--- config.mk ---
export PLATFORM = asap7
export DESIGN_NAME = hdmi_video_timing
export DESIGN_NICKNAME = d
export VERILOG_FILES = /design/src/rtl/hdmi_pkg.sv /design/src/rtl/hdmi_period_fsm.sv /design/src/rtl/hdmi_video_timing.sv
export SDC_FILE = /design/constraint.sdc
export NUM_CORES = 1
export LEC_CHECK = 0
export BUFFER_PORTS_ARGS = -buffer_cell BUFx2_ASAP7_75t_R
export CORE_UTILIZATION = 50
export CORNER = TC
export DETAILED_ROUTE_END_ITERATION = 10
export PLACE_DENSITY = 0.86
export SETUP_SLACK_MARGIN = 30.0
export SYNTH_ARGS = -nofsm -noshare
export SYNTH_HDL_FRONTEND = slang
export SYNTH_SLANG_ARGS = --single-unit
--- constraint.sdc ---
# times in ps, capacitances in fF
create_clock -name clklow -period 310 [get_ports clklow]
set_input_delay 46.5 -clock clklow [delete_from_list [all_inputs] [get_ports clklow]]
set_output_delay 46.5 -clock clklow [all_outputs]
set_load 1 [all_outputs]
--- src/rtl/hdmi_pkg.sv ---
// Shared HDMI period definitions: encoder period codes, preamble CTL pattern,
// and preamble/guard-band lengths used by the period FSM.
package hdmi_pkg;

  // Period code presented to the TMDS encoder.
  typedef enum logic [1:0] {
    PERIOD_CTRL   = 2'd0,
    PERIOD_ISLAND = 2'd1,
    PERIOD_VIDEO  = 2'd2
  } period_e;

  // Internal period FSM states.
  typedef enum logic [1:0] {
    FSM_CTRL,
    FSM_PREAMBLE,
    FSM_GUARD,
    FSM_VIDEO
  } fsm_state_e;

  localparam logic [3:0]  CTL_IDLE           = 4'b0000;
  localparam logic [3:0]  CTL_PREAMBLE_VIDEO = 4'b0001;

  localparam int unsigned PREAMBLE_LEN = 8;
  localparam int unsigned GUARD_LEN    = 2;

  // Guard band is encoded with the video period code.
  function automatic period_e period_of(input fsm_state_e s);
    return ((s == FSM_GUARD) || (s == FSM_VIDEO)) ? PERIOD_VIDEO : PERIOD_CTRL;
  endfunction

endpackage

--- src/rtl/hdmi_period_fsm.sv ---
// Period FSM (CTRL / PREAMBLE / GUARD / VIDEO) driven by the raster counters.
// HDMI_VIDEO_TIMING_GUARD_EN enables preamble and guard band; without it the
// block runs in DVI mode (CTRL/VIDEO only, ctl and guard tied low).
// The FSM register is updated from the same counter values that feed the
// top-level output registers, so state/ctl/guard align with de, x, y.
module hdmi_period_fsm
  import hdmi_pkg::*;
#(
  parameter int unsigned H_ACTIVE = 640,
  parameter int unsigned V_ACTIVE = 480
`ifdef HDMI_VIDEO_TIMING_GUARD_EN
  ,
  parameter int unsigned H_TOTAL  = 800,
  parameter int unsigned V_TOTAL  = 525
`endif
) (
  input  logic        clklow,
  input  logic        reset,
  input  logic        en,
  input  logic [11:0] h_cnt,
  input  logic [11:0] v_cnt,
  output logic [1:0]  state,
  output logic [3:0]  ctl,
  output logic        guard
);

  localparam logic [11:0] H_ACT = 12'(H_ACTIVE);
  localparam logic [11:0] V_ACT = 12'(V_ACTIVE);

  fsm_state_e fsm_q, fsm_d;
  logic       active;

`ifdef HDMI_VIDEO_TIMING_GUARD_EN
  // Preamble must start early enough that preamble + guard end on the last pixel.
  localparam logic [11:0] H_PRE    = 12'(H_TOTAL - (PREAMBLE_LEN + GUARD_LEN));
  localparam logic [11:0] V_LAST   = 12'(V_TOTAL - 1);
  localparam logic [2:0]  PRE_LAST = 3'(PREAMBLE_LEN - 1);
  localparam logic [2:0]  GRD_LAST = 3'(GUARD_LEN - 1);

  logic [2:0] phase_q, phase_d;
  logic       next_line_active;

  // Next-state: preamble before every active line, then guard, then video.
  always_comb begin
    active           = (h_cnt < H_ACT) && (v_cnt < V_ACT);
    next_line_active = ((v_cnt + 12'd1) < V_ACT) || (v_cnt == V_LAST);
    fsm_d            = fsm_q;
    phase_d          = phase_q;
    if (en) begin
      unique case (fsm_q)
        FSM_CTRL: begin
          if ((h_cnt == H_PRE) && next_line_active) begin
            fsm_d   = FSM_PREAMBLE;
            phase_d = '0;
          end
        end
        FSM_PREAMBLE: begin
          if (phase_q == PRE_LAST) begin
            fsm_d   = FSM_GUARD;
            phase_d = '0;
          end else begin
            phase_d = phase_q + 3'd1;
          end
        end
        FSM_GUARD: begin
          if (phase_q == GRD_LAST) begin
            fsm_d   = FSM_VIDEO;
            phase_d = '0;
          end else begin
            phase_d = phase_q + 3'd1;
          end
        end
        FSM_VIDEO: begin
          if (!active) fsm_d = FSM_CTRL;
        end
      endcase
    end
  end

  // State and phase registers.
  always_ff @(posedge clklow or negedge reset) begin
    if (!reset) begin
      fsm_q   <= FSM_CTRL;
      phase_q <= '0;
    end else begin
      fsm_q   <= fsm_d;
      phase_q <= phase_d;
    end
  end

  // Output decode from the registered state.
  always_comb begin
    state = period_of(fsm_q);
    ctl   = (fsm_q == FSM_PREAMBLE) ? CTL_PREAMBLE_VIDEO : CTL_IDLE;
    guard = (fsm_q == FSM_GUARD);
  end
`else
  // Next-state: DVI mode simply tracks the active region.
  always_comb begin
    active = (h_cnt < H_ACT) && (v_cnt < V_ACT);
    fsm_d  = fsm_q;
    if (en) fsm_d = active ? FSM_VIDEO : FSM_CTRL;
  end

  // State register.
  always_ff @(posedge clklow or negedge reset) begin
    if (!reset) fsm_q <= FSM_CTRL;
    else        fsm_q <= fsm_d;
  end

  // Output decode; no preamble or guard band in DVI mode.
  always_comb begin
    state = period_of(fsm_q);
    ctl   = CTL_IDLE;
    guard = 1'b0;
  end
`endif

endmodule

--- src/rtl/hdmi_video_timing.sv ---
// HDMI/DVI video timing generator: raster counters, sync/de/x/y generation
// with one cycle of registered latency, and the encoder period FSM.
// Optional feature macro: HDMI_VIDEO_TIMING_GUARD_EN (preamble + guard band).
module hdmi_video_timing
  import hdmi_pkg::*;
#(
  parameter int unsigned H_ACTIVE = 640,
  parameter int unsigned H_FP     = 16,
  parameter int unsigned H_SYNC   = 96,
  parameter int unsigned H_BP     = 48,
  parameter int unsigned V_ACTIVE = 480,
  parameter int unsigned V_FP     = 10,
  parameter int unsigned V_SYNC   = 2,
  parameter int unsigned V_BP     = 33,
  parameter bit          HS_POL   = 1'b0,
  parameter bit          VS_POL   = 1'b0
) (
  input  logic        clklow,
  input  logic        reset,
  input  logic        en,
  output logic [1:0]  state,
  output logic [1:0]  H_VSync_Ctr,
  output logic [3:0]  ctl,
  output logic        guard,
  output logic        de,
  output logic [11:0] x,
  output logic [11:0] y,
  output logic        frame_start
);

  localparam int unsigned H_TOTAL = H_ACTIVE + H_FP + H_SYNC + H_BP;
  localparam int unsigned V_TOTAL = V_ACTIVE + V_FP + V_SYNC + V_BP;

  localparam logic [11:0] H_LAST   = 12'(H_TOTAL - 1);
  localparam logic [11:0] V_LAST   = 12'(V_TOTAL - 1);
  localparam logic [11:0] H_ACT    = 12'(H_ACTIVE);
  localparam logic [11:0] V_ACT    = 12'(V_ACTIVE);
  localparam logic [11:0] HS_FIRST = 12'(H_ACTIVE + H_FP);
  localparam logic [11:0] HS_LAST  = 12'(H_ACTIVE + H_FP + H_SYNC - 1);
  localparam logic [11:0] VS_FIRST = 12'(V_ACTIVE + V_FP);
  localparam logic [11:0] VS_LAST  = 12'(V_ACTIVE + V_FP + V_SYNC - 1);

`ifdef HDMI_VIDEO_TIMING_GUARD_EN
  // Preamble + guard must fit inside the horizontal back porch.
  if (H_BP < PREAMBLE_LEN + GUARD_LEN) begin : g_bp_too_short
    $error("H_BP too short for preamble and guard band");
  end
`endif

  logic [11:0] h_cnt_q, h_cnt_d;
  logic [11:0] v_cnt_q, v_cnt_d;
  logic [11:0] x_q, x_d;
  logic [11:0] y_q, y_d;
  logic        de_q, de_d;
  logic        hsync_q, hsync_d;
  logic        vsync_q, vsync_d;
  logic        frame_start_q, frame_start_d;
  logic        active;

  // Raster counters advance only while enabled; the line wrap steps the row.
  always_comb begin
    h_cnt_d = h_cnt_q;
    v_cnt_d = v_cnt_q;
    if (en) begin
      if (h_cnt_q == H_LAST) begin
        h_cnt_d = '0;
        v_cnt_d = (v_cnt_q == V_LAST) ? '0 : v_cnt_q + 12'd1;
      end else begin
        h_cnt_d = h_cnt_q + 12'd1;
      end
    end
  end

  // Pixel-level decode of the current counters, held while disabled.
  always_comb begin
    active        = (h_cnt_q < H_ACT) && (v_cnt_q < V_ACT);
    de_d          = de_q;
    x_d           = x_q;
    y_d           = y_q;
    hsync_d       = hsync_q;
    vsync_d       = vsync_q;
    frame_start_d = frame_start_q;
    if (en) begin
      de_d          = active;
      x_d           = active ? h_cnt_q : '0;
      y_d           = active ? v_cnt_q : '0;
      hsync_d       = ((h_cnt_q >= HS_FIRST) && (h_cnt_q <= HS_LAST)) ? HS_POL : ~HS_POL;
      vsync_d       = ((v_cnt_q >= VS_FIRST) && (v_cnt_q <= VS_LAST)) ? VS_POL : ~VS_POL;
      frame_start_d = active && (h_cnt_q == '0) && (v_cnt_q == '0);
    end
  end

  // Counter and output registers; reset drives syncs to their idle level.
  always_ff @(posedge clklow or negedge reset) begin
    if (!reset) begin
      h_cnt_q       <= '0;
      v_cnt_q       <= '0;
      x_q           <= '0;
      y_q           <= '0;
      de_q          <= 1'b0;
      hsync_q       <= ~HS_POL;
      vsync_q       <= ~VS_POL;
      frame_start_q <= 1'b0;
    end else begin
      h_cnt_q       <= h_cnt_d;
      v_cnt_q       <= v_cnt_d;
      x_q           <= x_d;
      y_q           <= y_d;
      de_q          <= de_d;
      hsync_q       <= hsync_d;
      vsync_q       <= vsync_d;
      frame_start_q <= frame_start_d;
    end
  end

  // Drive ports from the registers.
  always_comb begin
    de          = de_q;
    x           = x_q;
    y           = y_q;
    H_VSync_Ctr = {vsync_q, hsync_q};
    frame_start = frame_start_q;
  end

  hdmi_period_fsm #(
    .H_ACTIVE (H_ACTIVE),
    .V_ACTIVE (V_ACTIVE)
`ifdef HDMI_VIDEO_TIMING_GUARD_EN
    ,
    .H_TOTAL  (H_TOTAL),
    .V_TOTAL  (V_TOTAL)
`endif
  ) u_period_fsm (
    .clklow (clklow),
    .reset  (reset),
    .en     (en),
    .h_cnt  (h_cnt_q),
    .v_cnt  (v_cnt_q),
    .state  (state),
    .ctl    (ctl),
    .guard  (guard)
  );

endmodule

==> flow_summary_export.csv, run 1 <==
group,metric,value,unit
synth,ys_seq_area_share,52.1,%
timing,fmax,3370,MHz
timing,maxSlewHeadroom,68.7,%
synth,syn-cell-area,34.2,um^2
die,ios,38,
timing,skew,5.74,ps
timing,tightest_slew,100,ps
placed_design,io_buffers,26,
final_layout,final_nets,315,
run_status,status,"completed",
synth,synth.avg_cell_area,0.156,um^2
worst_setup_path,reg2reg_setup_slack,13,ps
worst_setup_path,path_max_fanout,6,
detailed_routing,wl_m2,214,um
final_layout,area_growth,21.7,%
clock_tree,clk_latency,55,ps
timing,fin_ws,13.5,ps
detailed_routing,wire_per_inst,1.65,um
timing,slew_viol_final,0,
clock_tree,cts_buffer_depth,2,
global_routing,grt_max_degree,28,
placed_design,dp_slack,3.48,ps
die,die_y,10.3,um
synth,yosysUniqueCellTypes,31,
die,die-area,105,um^2
die,num_rows,30,
detailed_routing,first_pass_iters,7,
worst_setup_path,worstPathCellList,"OR3x1, OR3x2, OR4x2, OR4x1, XOR2x2",
final_layout,finish.utilization,62.6,%
timing,fin_setup_tns,0,ps
final_layout,layout-drive-gt1-share,30.1,%
global_routing,overflow,0,
placed_design,dp_hpwl,469,um
timing,final-hold-violation-count,0,
die,start_util,51.4,%
clock_tree,cts.sinks,47,
die,core_region_area,66.5,um^2
worst_setup_path,end_kind,"flop",
power_and_ir_drop,ir_drop,3210,uV
clock_tree,tritoncts,"built",
worst_setup_path,worstSetupStartpointType,"flop",
detailed_routing,antenna_left,0,
worst_setup_path,max_stage_delay,68,ps
die,die_w,10.3,um
global_routing,grt_pass1_wl,1.00,mm
global_routing,grt_pass1_vias,2134,
clock_tree,clkSlewWorstSetupHoldPaths,40,ps
global_routing,grtUsageTotal,7.20,%
min_path,hold_path.class,"primary input to asynchronous set/reset pin",
worst_setup_path,worstSetupPathType,"flop to flop",
detailed_routing,num_vias,2312,
worst_setup_path,cp_data_required_time,349,ps
placed_design,gp_congestion,0.578,
clock_tree,cts-root-buf,"BUFx2",
timing,grt_setup_unrepaired,"yes",
timing,finalCritPeriodShare,95.7,%
detailed_routing,drt-total-wl,615,um
clock_tree,h-tree-depth,2,
power_and_ir_drop,power.density,10200,mW/mm^2
final_layout,n_fill_cell,327,
detailed_routing,drc_errors,0,
detailed_routing,vias_per_cell,6.22,
job,maxCapViolations,0,
synth,netlist_instances,219,
timing,post-route-min-period,297,ps
final_layout,num_antenna_cells,0,
synth,yosysWarnings,1,
worst_setup_path,cp.arrival,336,ps
power_and_ir_drop,p_leak,0.0283,uW
clock_tree,cts_buffers,5,
detailed_routing,drtIter0Drc,37,
timing,finalSetupViolCount,0,
worst_setup_path,cp_slowest_cell,"DFFASRHQNx1",
synth,ys_seq_elements,47,
detailed_routing,wl_m4,58,um
timing,fin_hold_ws,10.4,ps
detailed_routing,dr_wl_m3,320,um
## cell usage in the layout, fill, tap and decap left out, drive strengths merged
cell	netlist	routed
AND4	10	10
AOI211	2	2
XNOR2	3	3
OR3	16	16
AND3	4	4
BUF	26	61
AND5	1	1
OR4	5	6
AOI21	1	1
NAND2	5	5
OA211	1	1
XOR2	11	11
NOR3	1	1
AO221	1	1
DFFASRHQN	47	47
TIELO	1	11
AND2	5	5
AO32	2	2
TIEHI	1	47
NOR2	7	7
OR2	5	5
OAI21	5	5
AO21	4	4
OA21	3	3
NAND3	1	1
OAI22	19	19
INV	32	33
## layer usage
metal | part of all wire [%] | vias to the layer above | track usage [%]
M6 | 0 | 0 | 0
M5 | 3.6 | 0 | 2.53
M2 | 35 | 1267 | 15.5
M4 | 9.4 | 30 | 2.02
M7 | 0 | - | 0
M3 | 52 | 168 | 15.0
M1 | - | 847 | -
## cell usage after synthesis, drive strengths merged
cell type / n / area share [%]
AND2: 5 / 1.3
AND3: 4 / 1.0
AND4: 10 / 3.0
AND5: 1 / 0.34
AO21: 4 / 1.0
AO221: 1 / 0.43
AO32: 2 / 0.68
AOI21: 1 / 0.34
AOI211: 2 / 1.0
BUF: 26 / 5.9
DFFASRHQN: 47 / 52
INV: 32 / 4.1
NAND2: 5 / 1.3
NAND3: 1 / 0.47
NOR2: 7 / 1.8
NOR3: 1 / 0.47
OA21: 3 / 0.90
OA211: 1 / 0.34
OAI21: 5 / 1.7
OAI22: 19 / 8.1
OR2: 5 / 1.3
OR3: 16 / 4.1
OR4: 5 / 1.5
TIEHI: 1 / 0.13
TIELO: 1 / 0.13
XNOR2: 3 / 1.4
XOR2: 11 / 5.2
## kinds of logic (layout without fill, tap and decap cells)
group,after synthesis,after routing,synth area share (%)
simple gates,60,61,16.5
buf+inv,58,94,10.0
flops,47,47,52.1
other cells,2,58,0.256
xor+xnor,14,14,6.56
compound gates,38,38,14.5
## state kept, by name, indices dropped and copies added (netlist names)
| register | cells |
|---|---|
| u_period_fsm.fsm_q | 1 |
| h_cnt_q | 12 |
| y | 9 |
| vsync_q | 1 |
| frame_start | 1 |
| v_cnt_q | 12 |
| hsync_q | 1 |
| x | 10 |
## where the power goes
part / internal, uW / switching [uW]
logic: 80.5 / 85.9
registers: 166 / 18.8
clock network: 21.1 / 52.5
## worst paths after layout
check,startpoint,endpoint,cells past startpoint
max in group asynchronous,reset,v_cnt_q[1],3
hold / removal,reset,x[6],2
hold reg to reg,x[2],x[2],1
setup / recovery,h_cnt_q[4],v_cnt_q[11],5
min in group clklow,en,frame_start,4
setup reg to reg,h_cnt_q[4],v_cnt_q[11],5
## worst max-delay path, delay by kind of cell (launching register included)
family / cells / cell delay (ps)
simple gates: 4 / 177
flops: 1 / 68
xor+xnor: 1 / 34
## layout make-up
cell class                 instances  area (um^2)  share of cell area [%]
sequential                        47         17.8                    42.8
tie                               58         2.54                    6.10
clock buffer                       6        0.437                    1.05
clock inverter                     1       0.0729                   0.175
timing repair buffer              55         4.53                    10.9
inverter                          32         1.41                    3.40
tap                               60         1.75                    4.20
multi-input combinational        113         13.0                    31.4
## repair_timing
action	in CTS	in global routing
resized for setup	1	2
hold buffers	1	0
cloned	1	0
endpoints found under the setup margin	12	10
endpoints found under the hold margin	18	0
pin swaps	3	1
setup buffers	1	2
## through the flow
stage	cell area [um^2]	total power, uW	instances
after CTS	41.3	424	370
after detailed placement	40.5	351	360
after floorplan	36.7	309	275
final	41.6	425	372
after global placement	40.5	347	360
after global routing	41.6	437	372
Note: power is estimated with default switching activity, not from simulation.
==> run 2, diff against run 1 <==
- ABC_AREA: not set -> 1
- PLACE_DENSITY: 0.86 -> 0.83
- clock period: 310 -> 320 ps (I/O delays scaled with it)
==> run 2 against run 1 <==
Effect of this change: largest power group unchanged; cell count up 14%; largest cell class is now multi-input gates; wire length increased by 8.3%; critical path type unchanged; critical endpoint is now v_cnt_q[10]; design area rose by 11%; power is 25% higher; register-to-register slack better by 27 ps.
==> flow_summary_export.csv, run 2 <==
group,metric,value,unit
detailed_routing,drtIter0Drc,59,
timing,fmax,3570,MHz
worst_setup_path,crit_top_cell,"NOR2x2",
final_layout,most-common-layout-cells,"47 x INVx1, 47 x DFFASRHQNx1, 47 x TIEHIx1",
die,die_y,11.1,um
power_and_ir_drop,p_switching,234,uW
timing,fin_setup_tns,0,ps
min_path,min_to,"h_cnt_q[1]",
placed_design,dp_hpwl,507,um
synth,netlist_instances,288,
final_layout,fin_area,46.4,um^2
worst_setup_path,cp_data_required_time,361,ps
worst_setup_path,reg2reg_setup_slack,40,ps
final_layout,final_nets,359,
clock_tree,cts_hold_buf,0,
clock_tree,clkSlewWorstSetupHoldPaths,43,ps
worst_setup_path,worstSetupPathType,"flop to flop",
final_layout,num_antenna_cells,0,
run_status,status,"completed",
worst_setup_path,max_stage_delay,89,ps
synth,synth-compound-area-share,13.7,%
worst_setup_path,path_max_fanout,10,
synth,synth_xor_xnor_area_share,3.92,%
detailed_routing,drt-total-wl,666,um
clock_tree,cts.sinks,47,
synth,async_reset_ff_share,100,%
synth,synth.avg_cell_area,0.143,um^2
timing,finalCritPeriodShare,87.5,%
timing,tightest_slew,161,ps
die,die-area,123,um^2
detailed_routing,wire_per_inst,1.57,um
placed_design,io_buffers,26,
detailed_routing,drc_errors,0,
timing,final-hold-violation-count,0,
synth,synth_simple_gate_area_share,28.3,%
synth,ys_seq_elements,47,
min_path,hold_path.class,"primary input to flop",
global_routing,overflow,0,
power_and_ir_drop,power.density,11500,mW/mm^2
power_and_ir_drop,clockPowerShare,14.6,%
timing,skew,5.97,ps
power_and_ir_drop,internal-power,297,uW
min_path,hold_start,"en",
timing,maxSlewHeadroom,49.6,%
synth,yosysWarnings,1,
synth,yosysUniqueCellTypes,33,
final_layout,area_growth,12.4,%
global_routing,grt_pass1_wl,1.13,mm
worst_setup_path,r2r-start,"h_cnt_q[0]",
detailed_routing,antenna_left,0,
global_routing,grt_pass1_vias,2446,
detailed_routing,dr_wl_m3,337,um
timing,post-route-min-period,280,ps
synth,synth_common_cells,"47 x DFFASRHQNx1, 47 x INVx1, 37 x NAND2x1",
worst_setup_path,cp_top_family,"simple AND/OR/NAND/NOR gates",
power_and_ir_drop,p_leak,0.0317,uW
detailed_routing,first_pass_iters,2,
worst_setup_path,r2r_end,"v_cnt_q[10]",
worst_setup_path,worstPathCellList,"NOR2x2, NAND3x2, NOR2x2, NAND2x1, NOR2x1, NOR2x2",
clock_tree,h-tree-depth,2,
placed_design,gp_congestion,0.576,
final_layout,finish.utilization,57.7,%
synth,ys_seq_area_share,43.2,%
clock_tree,clk_latency,57,ps
clock_tree,cts_buffer_depth,2,
placed_design,dp_slack,46.5,ps
die,core_region_area,80.4,um^2
timing,slew_viol_final,0,
worst_setup_path,cp.arrival,321,ps
power_and_ir_drop,pwr-share-comb,38.0,%
final_layout,layout-drive-gt1-share,22.7,%
global_routing,grtUsageTotal,7.10,%
power_and_ir_drop,switching_share,44.1,%
synth,synth_top_area_share,43.2,%
worst_setup_path,r2r_cells,6,
power_and_ir_drop,ir_drop,3150,uV
worst_setup_path,worstSetupStartpointType,"flop",
synth,syn-cell-area,41.3,um^2
detailed_routing,num_vias,2460,
die,num_rows,33,
die,die_w,11.1,um
min_path,hold-path-cell-count,2,
die,ios,38,
detailed_routing,vias_per_cell,5.82,
synth,synth_fa_ha_area_share,0,%
synth,synth_comb_area_leader,"simple AND/OR/NAND/NOR gates",
job,maxCapViolations,0,
clock_tree,cts_resized,0,
worst_setup_path,critPathBufInv,0,
clock_tree,post-cts-setup-buffers,0,
worst_setup_path,cp_slowest_cell,"DFFASRHQNx1",
timing,finalSetupViolCount,0,
detailed_routing,wl_m4,52,um
synth,synth_top_cell_by_area,"DFFASRHQNx1",
final_layout,n_fill_cell,441,
worst_setup_path,end_kind,"flop",
die,start_util,51.4,%
timing,fin_ws,40.1,ps
global_routing,grt_max_degree,37,
clock_tree,cts-root-buf,"BUFx2",
clock_tree,cts_buffers,5,
placed_design,place_area,45.8,um^2
synth,synth.area.top_cells,"DFFASRHQNx1 43%, OAI21x1 8.5%, NAND2x1 7.8%, INVx1 5.0%, BUFx2 3.4%",
detailed_routing,wl_m2,249,um
timing,fin_hold_ws,8.36,ps
synth,ys.flop_type,"DFFASRHQNx1",
timing,grt_setup_unrepaired,"no",
power_and_ir_drop,seqPwrFrac,47.4,%
clock_tree,tritoncts,"built",
-- run 2: kinds of logic after synthesis --
logic type	after synthesis
flops	47
compound gates	48
other cells	2
buf+inv	74
xor+xnor	10
simple gates	107
-- run 2: power by group through the flow --
| stage | logic [uW] | registers, uW | clock network [uW] |
|---|---|---|---|
| 2_1_floorplan | 202 | 233 | 0 |
| 3_3_place_gp | 198 | 256 | 0 |
| 3_5_place_dp | 201 | 257 | 0 |
| 4_1_cts | 202 | 252 | 79.1 |
| 5_1_grt | 213 | 255 | 83.6 |
| 6_report | 202 | 252 | 77.7 |
-- run 2: metal layers --
layer / global-route usage (%) / share of wire, %
M2: 15.9 / 37
M3: 14.6 / 51
M4: 1.54 / 7.8
M5: 2.53 / 3.9
M6: 0 / 0
M7: 0 / 0
-- run 2: how the worst max path moves through the flow --
stage | endpoint | start | depth (start not counted)
after floorplan | v_cnt_q[5] | h_cnt_q[6] | 6
after global placement | v_cnt_q[6] | en | 6
after detailed placement | v_cnt_q[0] | h_cnt_q[0] | 6
after CTS | v_cnt_q[10] | h_cnt_q[0] | 6
after global routing | v_cnt_q[10] | h_cnt_q[2] | 6
final | v_cnt_q[10] | h_cnt_q[0] | 6
-- run 2: stage by stage --
stage | total power [uW] | std cells
2_1_floorplan | 436 | 344
3_3_place_gp | 454 | 415
3_5_place_dp | 458 | 415
4_1_cts | 533 | 423
5_1_grt | 551 | 423
6_report | 531 | 423
-- run 2: worst reg2reg max path, stage delays in order, from the launching register on --
cell	delay (ps)
DFFASRHQNx1	89
NOR2x2	36
NAND3x2	38
NOR2x2	44
NAND2x1	27
NOR2x1	19
NOR2x2	12
-- run 2: area by class of cell --
cell class | count | area [um^2] | share of cell area (%)
flip-flops and latches | 47 | 17.8 | 38.4
clock inverters | 2 | 0.146 | 0.314
repair buffers | 31 | 2.45 | 5.28
clock buffers | 6 | 0.437 | 0.943
tie cells | 58 | 2.54 | 5.47
inverters | 48 | 2.11 | 4.56
well taps | 66 | 1.92 | 4.15
multi-input cells | 165 | 19.0 | 40.9
==> run 3, diff against run 2 <==
- BUFFER_PORTS_ARGS: -buffer_cell BUFx2_ASAP7_75t_R -> not set
- DONT_BUFFER_PORTS: not set -> 1
- PLACE_DENSITY: 0.83 -> 0.79
==> run 3 against run 2 <==
Effect of this change: setup slack better by 3.1 ps; maximum frequency is 1.1% higher; die area stayed put; register-to-register slack better by 3 ps; global-route usage is 0.35 points lower; combinational power is 7% lower; sequential share of layout area is 1.4 points higher; critical endpoint is now y[4]; largest cell class unchanged.
==> flow_summary_export.csv, run 3 (same netlist as run 2, synthesis figures left out) <==
group,metric,value,unit
run_status,status,"completed",
detailed_routing,wire_per_inst,1.58,um
die,die-area,123,um^2
placed_design,gp_congestion,0.568,
power_and_ir_drop,ir_drop,3270,uV
detailed_routing,top_layer,"M5",
timing,tightest_slew,219,ps
detailed_routing,first_pass_iters,3,
clock_tree,clkSlewWorstSetupHoldPaths,47,ps
clock_tree,cts-root-buf,"BUFx2",
timing,final-hold-violation-count,0,
worst_setup_path,cp_slowest_cell,"DFFASRHQNx1",
timing,post-route-min-period,277,ps
timing,finalSetupViolCount,0,
die,ios,38,
detailed_routing,wl_m2,238,um
placed_design,dp_hpwl,483,um
die,die_w,11.1,um
clock_tree,cts_resized,0,
timing,maxSlewHeadroom,31.5,%
worst_setup_path,max_stage_delay,93,ps
worst_setup_path,worstPathCellList,"NOR2x2, INVx1, AND3x1, NAND2x2, OAI21x1",
placed_design,io_buffers,0,
final_layout,num_antenna_cells,0,
global_routing,grt_pass1_vias,2244,
detailed_routing,drc_errors,0,
timing,grt_setup_unrepaired,"no",
power_and_ir_drop,power.density,11700,mW/mm^2
placed_design,dp_slack,49.4,ps
detailed_routing,dr_wl_m3,308,um
die,core_region_area,80.4,um^2
worst_setup_path,worstSetupStartpointType,"flop",
clock_tree,h-tree-depth,2,
job,maxCapViolations,0,
detailed_routing,antenna_left,0,
detailed_routing,drt-total-wl,632,um
global_routing,overflow,0,
timing,skew,7.45,ps
die,num_rows,33,
global_routing,grt_max_degree,48,
global_routing,grt_pass1_wl,1.08,mm
timing,slew_viol_final,0,
global_routing,grtUsageTotal,6.75,%
timing,finalCritPeriodShare,86.5,%
clock_tree,tritoncts,"built",
worst_setup_path,path_max_fanout,20,
timing,fmax,3610,MHz
worst_setup_path,end_kind,"flop",
detailed_routing,wl_m4,62,um
power_and_ir_drop,p_leak,0.0289,uW
detailed_routing,drtIter0Drc,63,
min_path,hold_path.class,"primary input to flop",
die,die_y,11.1,um
detailed_routing,num_vias,2406,
worst_setup_path,worstSetupPathType,"flop to flop",
final_layout,layout-drive-gt1-share,17.4,%
final_layout,area_growth,8.41,%
worst_setup_path,cp.arrival,314,ps
final_layout,final_nets,336,
clock_tree,clk_latency,59,ps
worst_setup_path,cp_data_required_time,357,ps
detailed_routing,vias_per_cell,6.02,
timing,fin_setup_tns,0,ps
clock_tree,cts_buffers,5,
clock_tree,cts.sinks,47,
final_layout,n_fill_cell,424,
timing,fin_ws,43.2,ps
clock_tree,cts_buffer_depth,2,
die,start_util,51.4,%
final_layout,most-common-layout-cells,"47 x INVx1, 47 x DFFASRHQNx1, 47 x TIEHIx1",
[run 3: cell count changes in the layout (fill, tap and decap cells not counted)]
cell    previous run  this run
BUFx2             32         8
INVx3              2         0
BUFx10             1         0
BUFx3              4         5
BUFx8              0         1
INVx4              0         1
INVx5              0         1
[run 3: power breakdown]
part | total [uW] | switching (uW) | internal, uW
clock network | 89.9 | 59.7 | 30.2
registers | 247 | 56.8 | 190
logic | 188 | 115 | 73.5
[run 3: cell type report]
type	instances	area, um^2	share of cell area (%)
clock buffer	6	0.539	1.21
sequential	47	17.8	39.8
inverter	48	2.11	4.73
timing repair buffer	8	0.656	1.47
clock inverter	2	0.190	0.424
tie	58	2.54	5.67
tap	66	1.92	4.30
multi-input combinational	165	19.0	42.4
[run 3: path summary, 6_finish.rpt]
kind,cells past startpoint,slack (ps),startpoint,to
max in group asynchronous,1,204,reset,vsync_q
min in group asynchronous,1,18,reset,h_cnt_q[11]
worst min register to register,1,55,u_period_fsm.fsm_q[0],u_period_fsm.fsm_q[0]
worst max register to register,5,43,h_cnt_q[8],y[4]
worst max-delay path,5,43,h_cnt_q[8],y[4]
worst min-delay path,2,6,en,h_cnt_q[5]
[run 3: metal layers]
metal,GRT usage [%],vias to the layer above
M1,-,910
M2,15.7,1343
M3,13.5,131
M4,1.84,22
M5,1.91,0
M6,0,0
M7,0,-
[run 3: worst max-delay path: cells and delay by family, from the launching register on]
family / cells / cell delay, ps
AND/OR/NAND/NOR: 3 / 112
flip-flops: 1 / 93
AO/OA/AOI/OAI: 1 / 24
buffers and inverters: 1 / 22
[run 3: per-stage QoR]
stage | instance area (um^2) | total power (uW) | std cells | hold slack, ps | util (%)
finish | 44.7 | 526 | 400 | 5.63 | 55.7
global route | 44.7 | 547 | 400 | 3.27 | 55.7
CTS | 44.7 | 527 | 399 | 2.07 | 55.6
detailed placement | 43.8 | 438 | 389 | 28.2 | 54.5
global placement | 43.8 | 435 | 389 | 28.5 | 54.5
floorplan | 43.7 | 436 | 344 | 21.3 | -
[run 3: repair_timing]
action,CTS,global route
hold endpoints to repair,52,1
hold buffers,2,1
setup buffers,0,0
